### src/rtl/snake_pkg.sv
// Shared constants for the snake game front end: turn encodings, default
// timing parameters, the game's speed range and the tick terminal-count helper.
package snake_pkg;

   localparam logic TURN_RIGHT = 1'b0;
   localparam logic TURN_LEFT  = 1'b1;

   localparam int DEF_DEBOUNCE_CYCLES = 500000;
   localparam int DEF_TICK_UNIT       = 20000;

   localparam int MAX_DELAY = 20;
   localparam int MIN_DELAY = 10;

   // A delay of zero behaves as one unit so the game never stalls.
   function automatic int tick_terminal(input int delay_units, input int unit);
      return ((delay_units < 1) ? 1 : delay_units) * unit - 1;
   endfunction

endpackage

### src/rtl/snake_key_debounce.sv
// One push-button channel: two-flop synchroniser, stability counter,
// debounced level and a one-cycle pulse on each accepted press (1 -> 0).
module snake_key_debounce
   import snake_pkg::*;
#(
   parameter int DEBOUNCE_CYCLES = DEF_DEBOUNCE_CYCLES
) (
   input  logic clockInp,
   input  logic resetInp_n,
   input  logic key_raw,
   output logic key_state,
   output logic press
);

   localparam int CNT_W = (DEBOUNCE_CYCLES > 2) ? $clog2(DEBOUNCE_CYCLES) : 1;
   localparam logic [CNT_W-1:0] CNT_LAST = CNT_W'(DEBOUNCE_CYCLES - 1);

   logic [1:0]       sync_q;
   logic             key_sync;
   logic [CNT_W-1:0] cnt;

   assign key_sync = sync_q[1];

   // NOTE: sequential state uses non-blocking (<=) so every flop samples pre-edge values.
   always_ff @(posedge clockInp or negedge resetInp_n) begin
      if (!resetInp_n) begin
         sync_q    <= 2'b11;
         key_state <= 1'b1;
         cnt       <= '0;
         press     <= 1'b0;
      end else begin
         sync_q <= {sync_q[0], key_raw};
         press  <= 1'b0;
         if (key_sync == key_state) begin
            cnt <= '0;
         end else if (cnt == CNT_LAST) begin
            key_state <= key_sync;
            cnt       <= '0;
            // Only a high-to-low transition of the debounced level is a press.
            press     <= ~key_sync;
         end else begin
            cnt <= cnt + CNT_W'(1);
         end
      end
   end

endmodule

### src/rtl/snake_input_conditioner.sv
// Game-core front end: debounced keys become single held turn requests with a
// valid/ack handshake, plus the move_tick strobe paced by the core's delay.
module snake_input_conditioner
   import snake_pkg::*;
#(
   parameter int DEBOUNCE_CYCLES = DEF_DEBOUNCE_CYCLES,
   parameter int TICK_UNIT       = DEF_TICK_UNIT,
   parameter int DELAY_W         = 5
) (
   input  logic               clockInp,
   input  logic               resetInp_n,
   input  logic [1:0]         KEY,
   input  logic [DELAY_W-1:0] delay,
   output logic               move_tick,
   output logic               turn_valid,
   output logic               turn_dir,
   input  logic               turn_ack,
   output logic [1:0]         key_state
);

   localparam int MAX_COUNT = (2**DELAY_W - 1) * TICK_UNIT;
   localparam int TCNT_W    = $clog2(MAX_COUNT + 1);

   logic [1:0] press;

   for (genvar k = 0; k < 2; k++) begin : g_key
      snake_key_debounce #(
         .DEBOUNCE_CYCLES(DEBOUNCE_CYCLES)
      ) u_debounce (
         .clockInp  (clockInp),
         .resetInp_n(resetInp_n),
         .key_raw   (KEY[k]),
         .key_state (key_state[k]),
         .press     (press[k])
      );
   end

   logic turn_valid_d;
   logic turn_dir_d;
   logic accept;

   // NOTE: every always_comb output gets a default first, so no path infers a latch.
   always_comb begin
      turn_valid_d = turn_valid;
      turn_dir_d   = turn_dir;
      accept       = (press != 2'b00) && (!turn_valid || turn_ack);
      if (accept) begin
         turn_valid_d = 1'b1;
         // Right wins when both keys land in the same cycle.
         turn_dir_d   = press[0] ? TURN_RIGHT : TURN_LEFT;
      end else if (turn_valid && turn_ack) begin
         turn_valid_d = 1'b0;
      end
   end

   always_ff @(posedge clockInp or negedge resetInp_n) begin
      if (!resetInp_n) begin
         turn_valid <= 1'b0;
         turn_dir   <= TURN_RIGHT;
      end else begin
         turn_valid <= turn_valid_d;
         turn_dir   <= turn_dir_d;
      end
   end

   logic [TCNT_W-1:0] tick_cnt;
   logic [TCNT_W-1:0] tick_term;

   assign tick_term = TCNT_W'(tick_terminal(int'(delay), TICK_UNIT));

   // >= rather than == so a lowered delay ends the period at once instead of wrapping.
   always_ff @(posedge clockInp or negedge resetInp_n) begin
      if (!resetInp_n) begin
         tick_cnt  <= '0;
         move_tick <= 1'b0;
      end else if (tick_cnt >= tick_term) begin
         tick_cnt  <= '0;
         move_tick <= 1'b1;
      end else begin
         tick_cnt  <= tick_cnt + TCNT_W'(1);
         move_tick <= 1'b0;
      end
   end

endmodule

### config.mk
export PLATFORM = ihp-sg13g2
export DESIGN_NAME = snake_input_conditioner
export DESIGN_NICKNAME = d
export VERILOG_FILES = /design/src/rtl/snake_pkg.sv /design/src/rtl/snake_key_debounce.sv /design/src/rtl/snake_input_conditioner.sv
export SDC_FILE = /design/constraint.sdc
export NUM_CORES = 1
export LEC_CHECK = 0
export BUFFER_PORTS_ARGS = -buffer_cell sg13g2_buf_2
export CORE_ASPECT_RATIO = 0.8
export CORE_MARGIN = 17
export CORE_UTILIZATION = 40
export DETAILED_ROUTE_END_ITERATION = 8
export MAX_ROUTING_LAYER = Metal4
export PLACE_DENSITY = 0.56
export SLEW_MARGIN = 20
export SYNTH_ARGS = -nofsm -noshare
export SYNTH_HDL_FRONTEND = slang
export SYNTH_SLANG_ARGS = --single-unit
### constraint.sdc
create_clock -name clockInp -period 1.93 [get_ports clockInp]
set_input_delay 0.2895 -clock clockInp [delete_from_list [all_inputs] [get_ports clockInp]]
set_output_delay 0.2895 -clock clockInp [all_outputs]
set_load 0.02 [all_outputs]
==> qor.yml, run 1 <==
synthTopCellsByCount: "69 x dfrbpq_1, 51 x nor2_1, 33 x xnor2_1"
drt_iter0_drc: 108
path_clk_slew_ns: 0.03
grt_pass1_wl_mm: 18.3
ys_seq_area_share_pct: 47.3
power-per-cell-area_nw_per_um2: 526
outcome: "complete, but fails checks"
p_sw_uw: 802
worst-endpoint-required_ns: 2.09
hold_violations: 0
path_cells: "nand4_1 -> buf_1 -> nor2_2 -> and4_1 -> and4_2 -> and3_2 -> and2_2 -> and4_1 -> nand3b_1 -> a21oi_1"
clock.fmax_mhz: 576
dp_hpwl_mm: 8.04
start_util_pct: 41.0
portBuffers: 14
netSwitchingFraction_pct: 18.3
p_seq_share_pct: 50.4
skew_ns: 0.00445
antenna_found_initial: 0
cp_max_fo: 5
grt_pass1_vias: 3210
peakVddDrop_uv: 4350
via_per_inst: 5.93
nNetsFinal: 516
period_minus_slack_ns: 1.74
drc: 0
cts_hold_buf: 0
cts_made_buffers: 17
total_power_mw: 4.38
io_pins: 15
critPathCaptureType: "flip-flop"
gr-total-overflow: 0
cts_root_buffer: "buf_8"
syn_nets: 458
slew_headroom_pct: 87.7
wl_per_cell_um: 20.7
yosysTopAreaCellShare_pct: 47.3
start_kind: "flip-flop"
die_area_sq_um: 28200
intPower_mw: 3.57
diodes: 0
finalSetupViolCount: 0
num_rows: 31
drt-total-wl_mm: 10.7
maxCapViolations: 0
cts_buffer_depth: 2
synth_cell_types: 33
clock_latency_ns: 0.29
grt_use_total_pct: 7.63
syn_inst: 448
crit_path_frequent_cell: "and4_1"
slowest_delay_ns: 0.22
clkPwrFrac_pct: 40.2
min_path_type: "in -> reg"
post-route-util_pct: 47.8
synth_ff_type: "dfrbpq_1"
clkSinkCount: 69
fanout_violations: 1
cp_slowest_cell: "dfrbpq_1"
area_growth_pct: 16.6
routabilityCongestion: 0.558
cts_resized: 0
first_pass_iters: 4
syn_avg_cell_area_sq_um: 15.9
drv_slew: 0
taps: 0
rsz0062_at_grt: "false"
ant_nets: 0
yosysTopAreaCell: "dfrbpq_1"
worstMarginPinSlew_ns: 0.309
leakage_nw: 618
core-area_sq_um: 17400
post-cts-setup-buffer-count: 0
grt_max_degree: 17
synth.most_common_cell: "dfrbpq_1"
num_vias: 3055
period_share_pct: 90.0
netlist_area_sq_um: 7150
drive_gt1_share_pct: 10.7
die_y_um: 154
path_class: "reg -> reg"
htree_levels: 4
ys.warnings.count: 1
arrival_ns: 1.90
violations: "max-fanout violations"
tritoncts: "done"
synthTopCellsByArea: "dfrbpq_1 47%, xnor2_1 6.7%, nor2_1 5.2%, xor2_1 5.1%, a21oi_1 3.8%"
fp.dieW_um: 183
yosys_register_bits: 69
combPwrFrac_pct: 9.4
[placed cells by master, fill, tap and decap left out, types with 7 or more instances in the layout]
cell type   n
inv_1      37
nor4_1      7
buf_2      26
nor2b_1    13
xor2_1     25
and2_1     14
xnor2_1    33
buf_1      38
a221oi_1    9
nand2b_1   11
nand3_1    19
a21oi_1    30
nand4_1     7
and4_1      8
nor2_1     51
o21ai_1    24
nand2_1    28
dfrbpq_1   69
a21o_1      7
buf_16     16
[worst paths after layout]
path	from	end	slack, ns	cells past startpoint
worst max-delay path	tick_cnt[0]$_DFF_PN0_	tick_cnt[19]$_DFF_PN0_	0.19	10
worst max register to register	tick_cnt[0]$_DFF_PN0_	tick_cnt[19]$_DFF_PN0_	0.19	10
worst min-delay path	KEY[0]	g_key[0].u_debounce.sync_q[0]$_DFF_PN1_	0.10	2
min in group asynchronous	resetInp_n	g_key[0].u_debounce.cnt[1]$_DFF_PN0_	0.22	1
max in group asynchronous	resetInp_n	g_key[0].u_debounce.key_state$_DFFE_PN1P_	1.17	3
worst min register to register	g_key[0].u_debounce.sync_q[0]$_DFF_PN1_	g_key[0].u_debounce.sync_q[1]$_DFF_PN1_	0.19	0
[cell families (layout without fill, tap and decap cells)]
group / count (synthesis) / in the layout / share of synthesized area (%)
simple gates: 182 / 182 / 22.9
mux: 5 / 5 / 1.27
xor+xnor: 58 / 58 / 11.8
flops: 69 / 69 / 47.3
compound gates: 75 / 75 / 10.7
buf+inv: 59 / 126 / 6.04
[layer usage]
| layer | vias up | wire (um) | track usage [%] |
|---|---|---|---|
| Metal1 | 1674 | - | - |
| Metal2 | 1371 | 5470 | 12.7 |
| Metal3 | 10 | 5170 | 9.58 |
| Metal4 | 0 | 37 | 0.0319 |
| Metal5 | - | 0 | - |
[power groups by stage]
| stage | clock network, mW | registers, mW | logic (mW) |
|---|---|---|---|
| floorplan | 0 | 2.18 | 0.318 |
| global placement | 0 | 2.22 | 0.408 |
| detailed placement | 0 | 2.22 | 0.405 |
| CTS | 1.80 | 2.20 | 0.416 |
| global route | 1.86 | 2.22 | 0.470 |
| finish | 1.76 | 2.20 | 0.412 |
[critical path: cells and delay by family, from the launching register on]
kind                   cells  cell delay, ns
AOI/OAI and AO/OA          1            0.08
DFF                        1            0.22
and+or+nand+nor            8            1.17
buffers and inverters      1            0.14
[flip-flops by register name, summed over array words and instances, names as in the netlist]
| name | cells |
|---|---|
| move_tick | 1 |
| turn_valid | 1 |
| g_key.u_debounce.sync_q | 4 |
| g_key.u_debounce.key_state | 2 |
| g_key.u_debounce.press | 2 |
| turn_dir | 1 |
| tick_cnt | 20 |
| g_key.u_debounce.cnt | 38 |
[metrics by stage]
step / setup TNS [ns] / instances / setup WS [ns] / hold WS (ns) / cell area, sq um
3_5_place_dp: -0.162 / 487 / -0.0322 / 0.184 / 7520
4_1_cts: 0 / 515 / 0.173 / 0.0869 / 8330
3_3_place_gp: 0 / 487 / 0.0359 / 0.187 / 7520
2_1_floorplan: 0 / 448 / 0.144 / 0.184 / 7150
5_1_grt: 0 / 515 / 0.0000373 / 0.0788 / 8330
6_report: 0 / 515 / 0.193 / 0.100 / 8330
[area by class of cell]
class / count / area [sq um]
fill: 1023 / 9110
sequential: 69 / 3380
multi-input combinational: 320 / 3330
clock buffer: 17 / 749
timing repair buffer: 72 / 664
inverter: 26 / 142
clock inverter: 11 / 59.9
Note: power is estimated with default switching activity, not from simulation.
==> run 2: changes to the inputs <==
--- a/config.mk
+++ b/config.mk
@@ -11,7 +11,7 @@
 export CORE_UTILIZATION = 40
 export DETAILED_ROUTE_END_ITERATION = 8
 export MAX_ROUTING_LAYER = Metal4
-export PLACE_DENSITY = 0.56
+export PLACE_DENSITY = 0.58
 export SLEW_MARGIN = 20
 export SYNTH_ARGS = -nofsm -noshare
 export SYNTH_HDL_FRONTEND = slang
==> constraint.sdc (replaced) <==
create_clock -name clockInp -period 1.58 [get_ports clockInp]
set_input_delay 0.237 -clock clockInp [delete_from_list [all_inputs] [get_ports clockInp]]
set_output_delay 0.237 -clock clockInp [all_outputs]
set_load 0.02 [all_outputs]
==> run 2 against run 1 <==
  * The run ends with max-fanout violations, negative setup slack unresolved
  * Final cell count rose by 13%
  * Largest power group unchanged
  * Critical path type unchanged
  * Worst setup slack worse by 0.26 ns
  * Register-to-register slack got worse by 0.26 ns
  * Clock power grew 24%
  * Die area is the same
  * Global-route usage increased by 0.73 points
  * Cell area is 7.8% higher
  * First-iteration DRC count up 0.93%
  * Sequential power is 21% higher
  * Wire length rose by 8.6%
==> qor.yml, run 2 (same netlist as run 1, synthesis figures left out) <==
wl_per_cell_um: 20.0  # -3.7%
slew_headroom_pct: 90.8  # +3.1 points
nNetsFinal: 578  # +12%
period_minus_slack_ns: 1.64  # -0.0926 ns
metal2Wirelength_mm: 6.38  # +17%
fp.dieW_um: 183  # unchanged
reg_top3: "g_key.u_debounce.cnt: 38 flops, tick_cnt: 20 flops, g_key.u_debounce.sync_q: 4 flops"
reg2reg_slack_ns: -0.06  # -0.26 ns
skew_ns: 0.00728  # +0.00283 ns
start_util_pct: 41.0  # unchanged
largest_register: "g_key.u_debounce.cnt"
htree_levels: 4  # unchanged
cts_hold_buf: 0  # unchanged
num_vias: 3224  # +5.5%
path_clk_slew_ns: 0.03  # about the same
final_cell_mix: "99 x buf_1, 65 x dfrbpq_1, 49 x nor2_1"
path_class: "reg -> reg"
cp_max_fo: 4  # -1
clock.fmax_mhz: 608  # +5.6%
io_pins: 15  # unchanged
wl_metal4_um: 15  # -59%
die_area_sq_um: 28200  # unchanged
tritoncts: "done"
cp-endpoint: "tick_cnt[2]$_DFF_PN0_"
grt_pass1_wl_mm: 20.4  # +11%
routabilityCongestion: 0.555  # -0.57%
clock_latency_ns: 0.29  # about the same
critPathLaunch: "tick_cnt[0]$_DFF_PN0_"
via_per_inst: 5.55  # -6.5%
finalSetupViolCount: 21  # +21
diodes: 0  # unchanged
num_rows: 31  # unchanged
whs_ns: 0.0515  # -0.0488 ns
antenna_found_initial: 0  # unchanged
drt-total-wl_mm: 11.6  # +8.6%
drv_slew: 0  # unchanged
die_y_um: 154  # unchanged
drive_gt1_share_pct: 15.0  # +4.3 points
ant_nets: 0  # unchanged
r2r.worst_path.cells: 11  # +1
cts_made_buffers: 17  # unchanged
reg2reg_from: "tick_cnt[0]$_DFF_PN0_"
period_share_pct: 104  # +14 points
peakVddDrop_uv: 8780  # +100%
dp_hpwl_mm: 8.74  # +8.7%
taps: 0  # unchanged
post-route-util_pct: 51.5  # +3.7 points
largest_reg_flops: 38  # unchanged
hold_violations: 0  # unchanged
start_kind: "flip-flop"
leakage_nw: 578  # -6.4%
first_pass_iters: 4  # unchanged
wl_metal3_mm: 5.20  # +0.58%
gr-total-overflow: 0  # unchanged
fanout_violations: 1  # unchanged
core-area_sq_um: 17400  # unchanged
drt_iter0_drc: 109  # +0.93%
critPathCaptureType: "flip-flop"
final_common_cell: "buf_1"
violations: "max-fanout violations, negative setup slack"
clkSinkCount: 69  # unchanged
grt_pass1_vias: 3580  # +12%
portBuffers: 14  # unchanged
drc: 0  # unchanged
cts_root_buffer: "buf_8"
path_cells: "nand4_1 -> buf_4 -> o21ai_1 -> a22oi_1 -> o21ai_1 -> a221oi_1 -> or3_1 -> a221oi_1 -> a21o_2 -> buf_2 -> a21oi_2"
worst-endpoint-required_ns: 1.74  # -0.35 ns
maxCapViolations: 0  # unchanged
arrival_ns: 1.81  # -0.09 ns
rsz0062_at_grt: "true"
area_growth_pct: 25.6
grt_max_degree: 17  # unchanged
cts_buffer_depth: 2  # unchanged
min_path_type: "in -> reg"
power-per-cell-area_nw_per_um2: 613  # +17%
finalWorstSetupSlack_ns: -0.0649  # -0.257 ns
outcome: "complete, but fails checks"
slowest_delay_ns: 0.19  # -0.03 ns
cp_slowest_cell: "or3_1"
worstMarginPinSlew_ns: 0.230  # -0.0783 ns
grt_use_total_pct: 8.36  # +0.73 points
r2r-end: "tick_cnt[2]$_DFF_PN0_"
-- run 2: final cells by class --
cell class                 instances  area (sq um)
clock inverter                    11          59.9
multi-input combinational        320          3440
inverter                          26           142
fill                            1016          8460
clock buffer                      21           778
timing repair buffer             134          1170
sequential                        69          3390
-- run 2: metrics by stage --
step	setup TNS [ns]	instance area (sq um)	worst slack [ns]	cells	total power [mW]
5_1_grt	-3.57	8980	-0.202	581	5.72
6_report	-0.934	8980	-0.0649	581	5.51
3_5_place_dp	-6.50	8050	-0.330	539	3.34
4_1_cts	-1.41	8910	-0.0855	573	5.55
2_1_floorplan	-0.700	7400	-0.0872	448	3.12
3_3_place_gp	-5.20	8050	-0.262	539	3.32
-- run 2: worst max-delay path: cells and delay by family, from the launching register on --
family / cells / cell delay, ns
AOI/OAI and AO/OA: 7 / 0.78
buffers and inverters: 2 / 0.23
and+or+nand+nor: 2 / 0.32
DFF: 1 / 0.18
-- run 2: how the worst min path moves through the flow --
stage,start,endpoint,cells after the start
CTS,KEY[1],g_key[1].u_debounce.sync_q[0]$_DFF_PN1_,2
detailed placement,g_key[1].u_debounce.sync_q[0]$_DFF_PN1_,g_key[1].u_debounce.sync_q[1]$_DFF_PN1_,0
floorplan,g_key[0].u_debounce.sync_q[0]$_DFF_PN1_,g_key[0].u_debounce.sync_q[1]$_DFF_PN1_,0
global route,KEY[1],g_key[1].u_debounce.sync_q[0]$_DFF_PN1_,2
finish,KEY[1],g_key[1].u_debounce.sync_q[0]$_DFF_PN1_,2
global placement,g_key[0].u_debounce.sync_q[0]$_DFF_PN1_,g_key[0].u_debounce.sync_q[1]$_DFF_PN1_,0
-- run 2: power by group --
part	switching (mW)	total (mW)	internal [mW]
combinational	0.343	0.655	0.312
sequential	0.0778	2.67	2.60
clock	0.616	2.18	1.56
total	1.04	5.51	4.47
-- run 2: layer usage --
| layer | track usage [%] | part of all wire [%] | up-vias |
|---|---|---|---|
| Metal1 | - | - | 1805 |
| Metal2 | 14.8 | 55 | 1408 |
| Metal3 | 9.89 | 45 | 11 |
| Metal4 | 0 | 0.13 | 0 |
| Metal5 | - | 0 | - |
-- run 2: timing repair --
item | in CTS | in global routing
gates resized for setup | 4 | 4
setup buffers | 2 | 8
gates cloned | 0 | 0
pin swaps | 10 | 12
endpoints found under the setup margin | 20 | 30
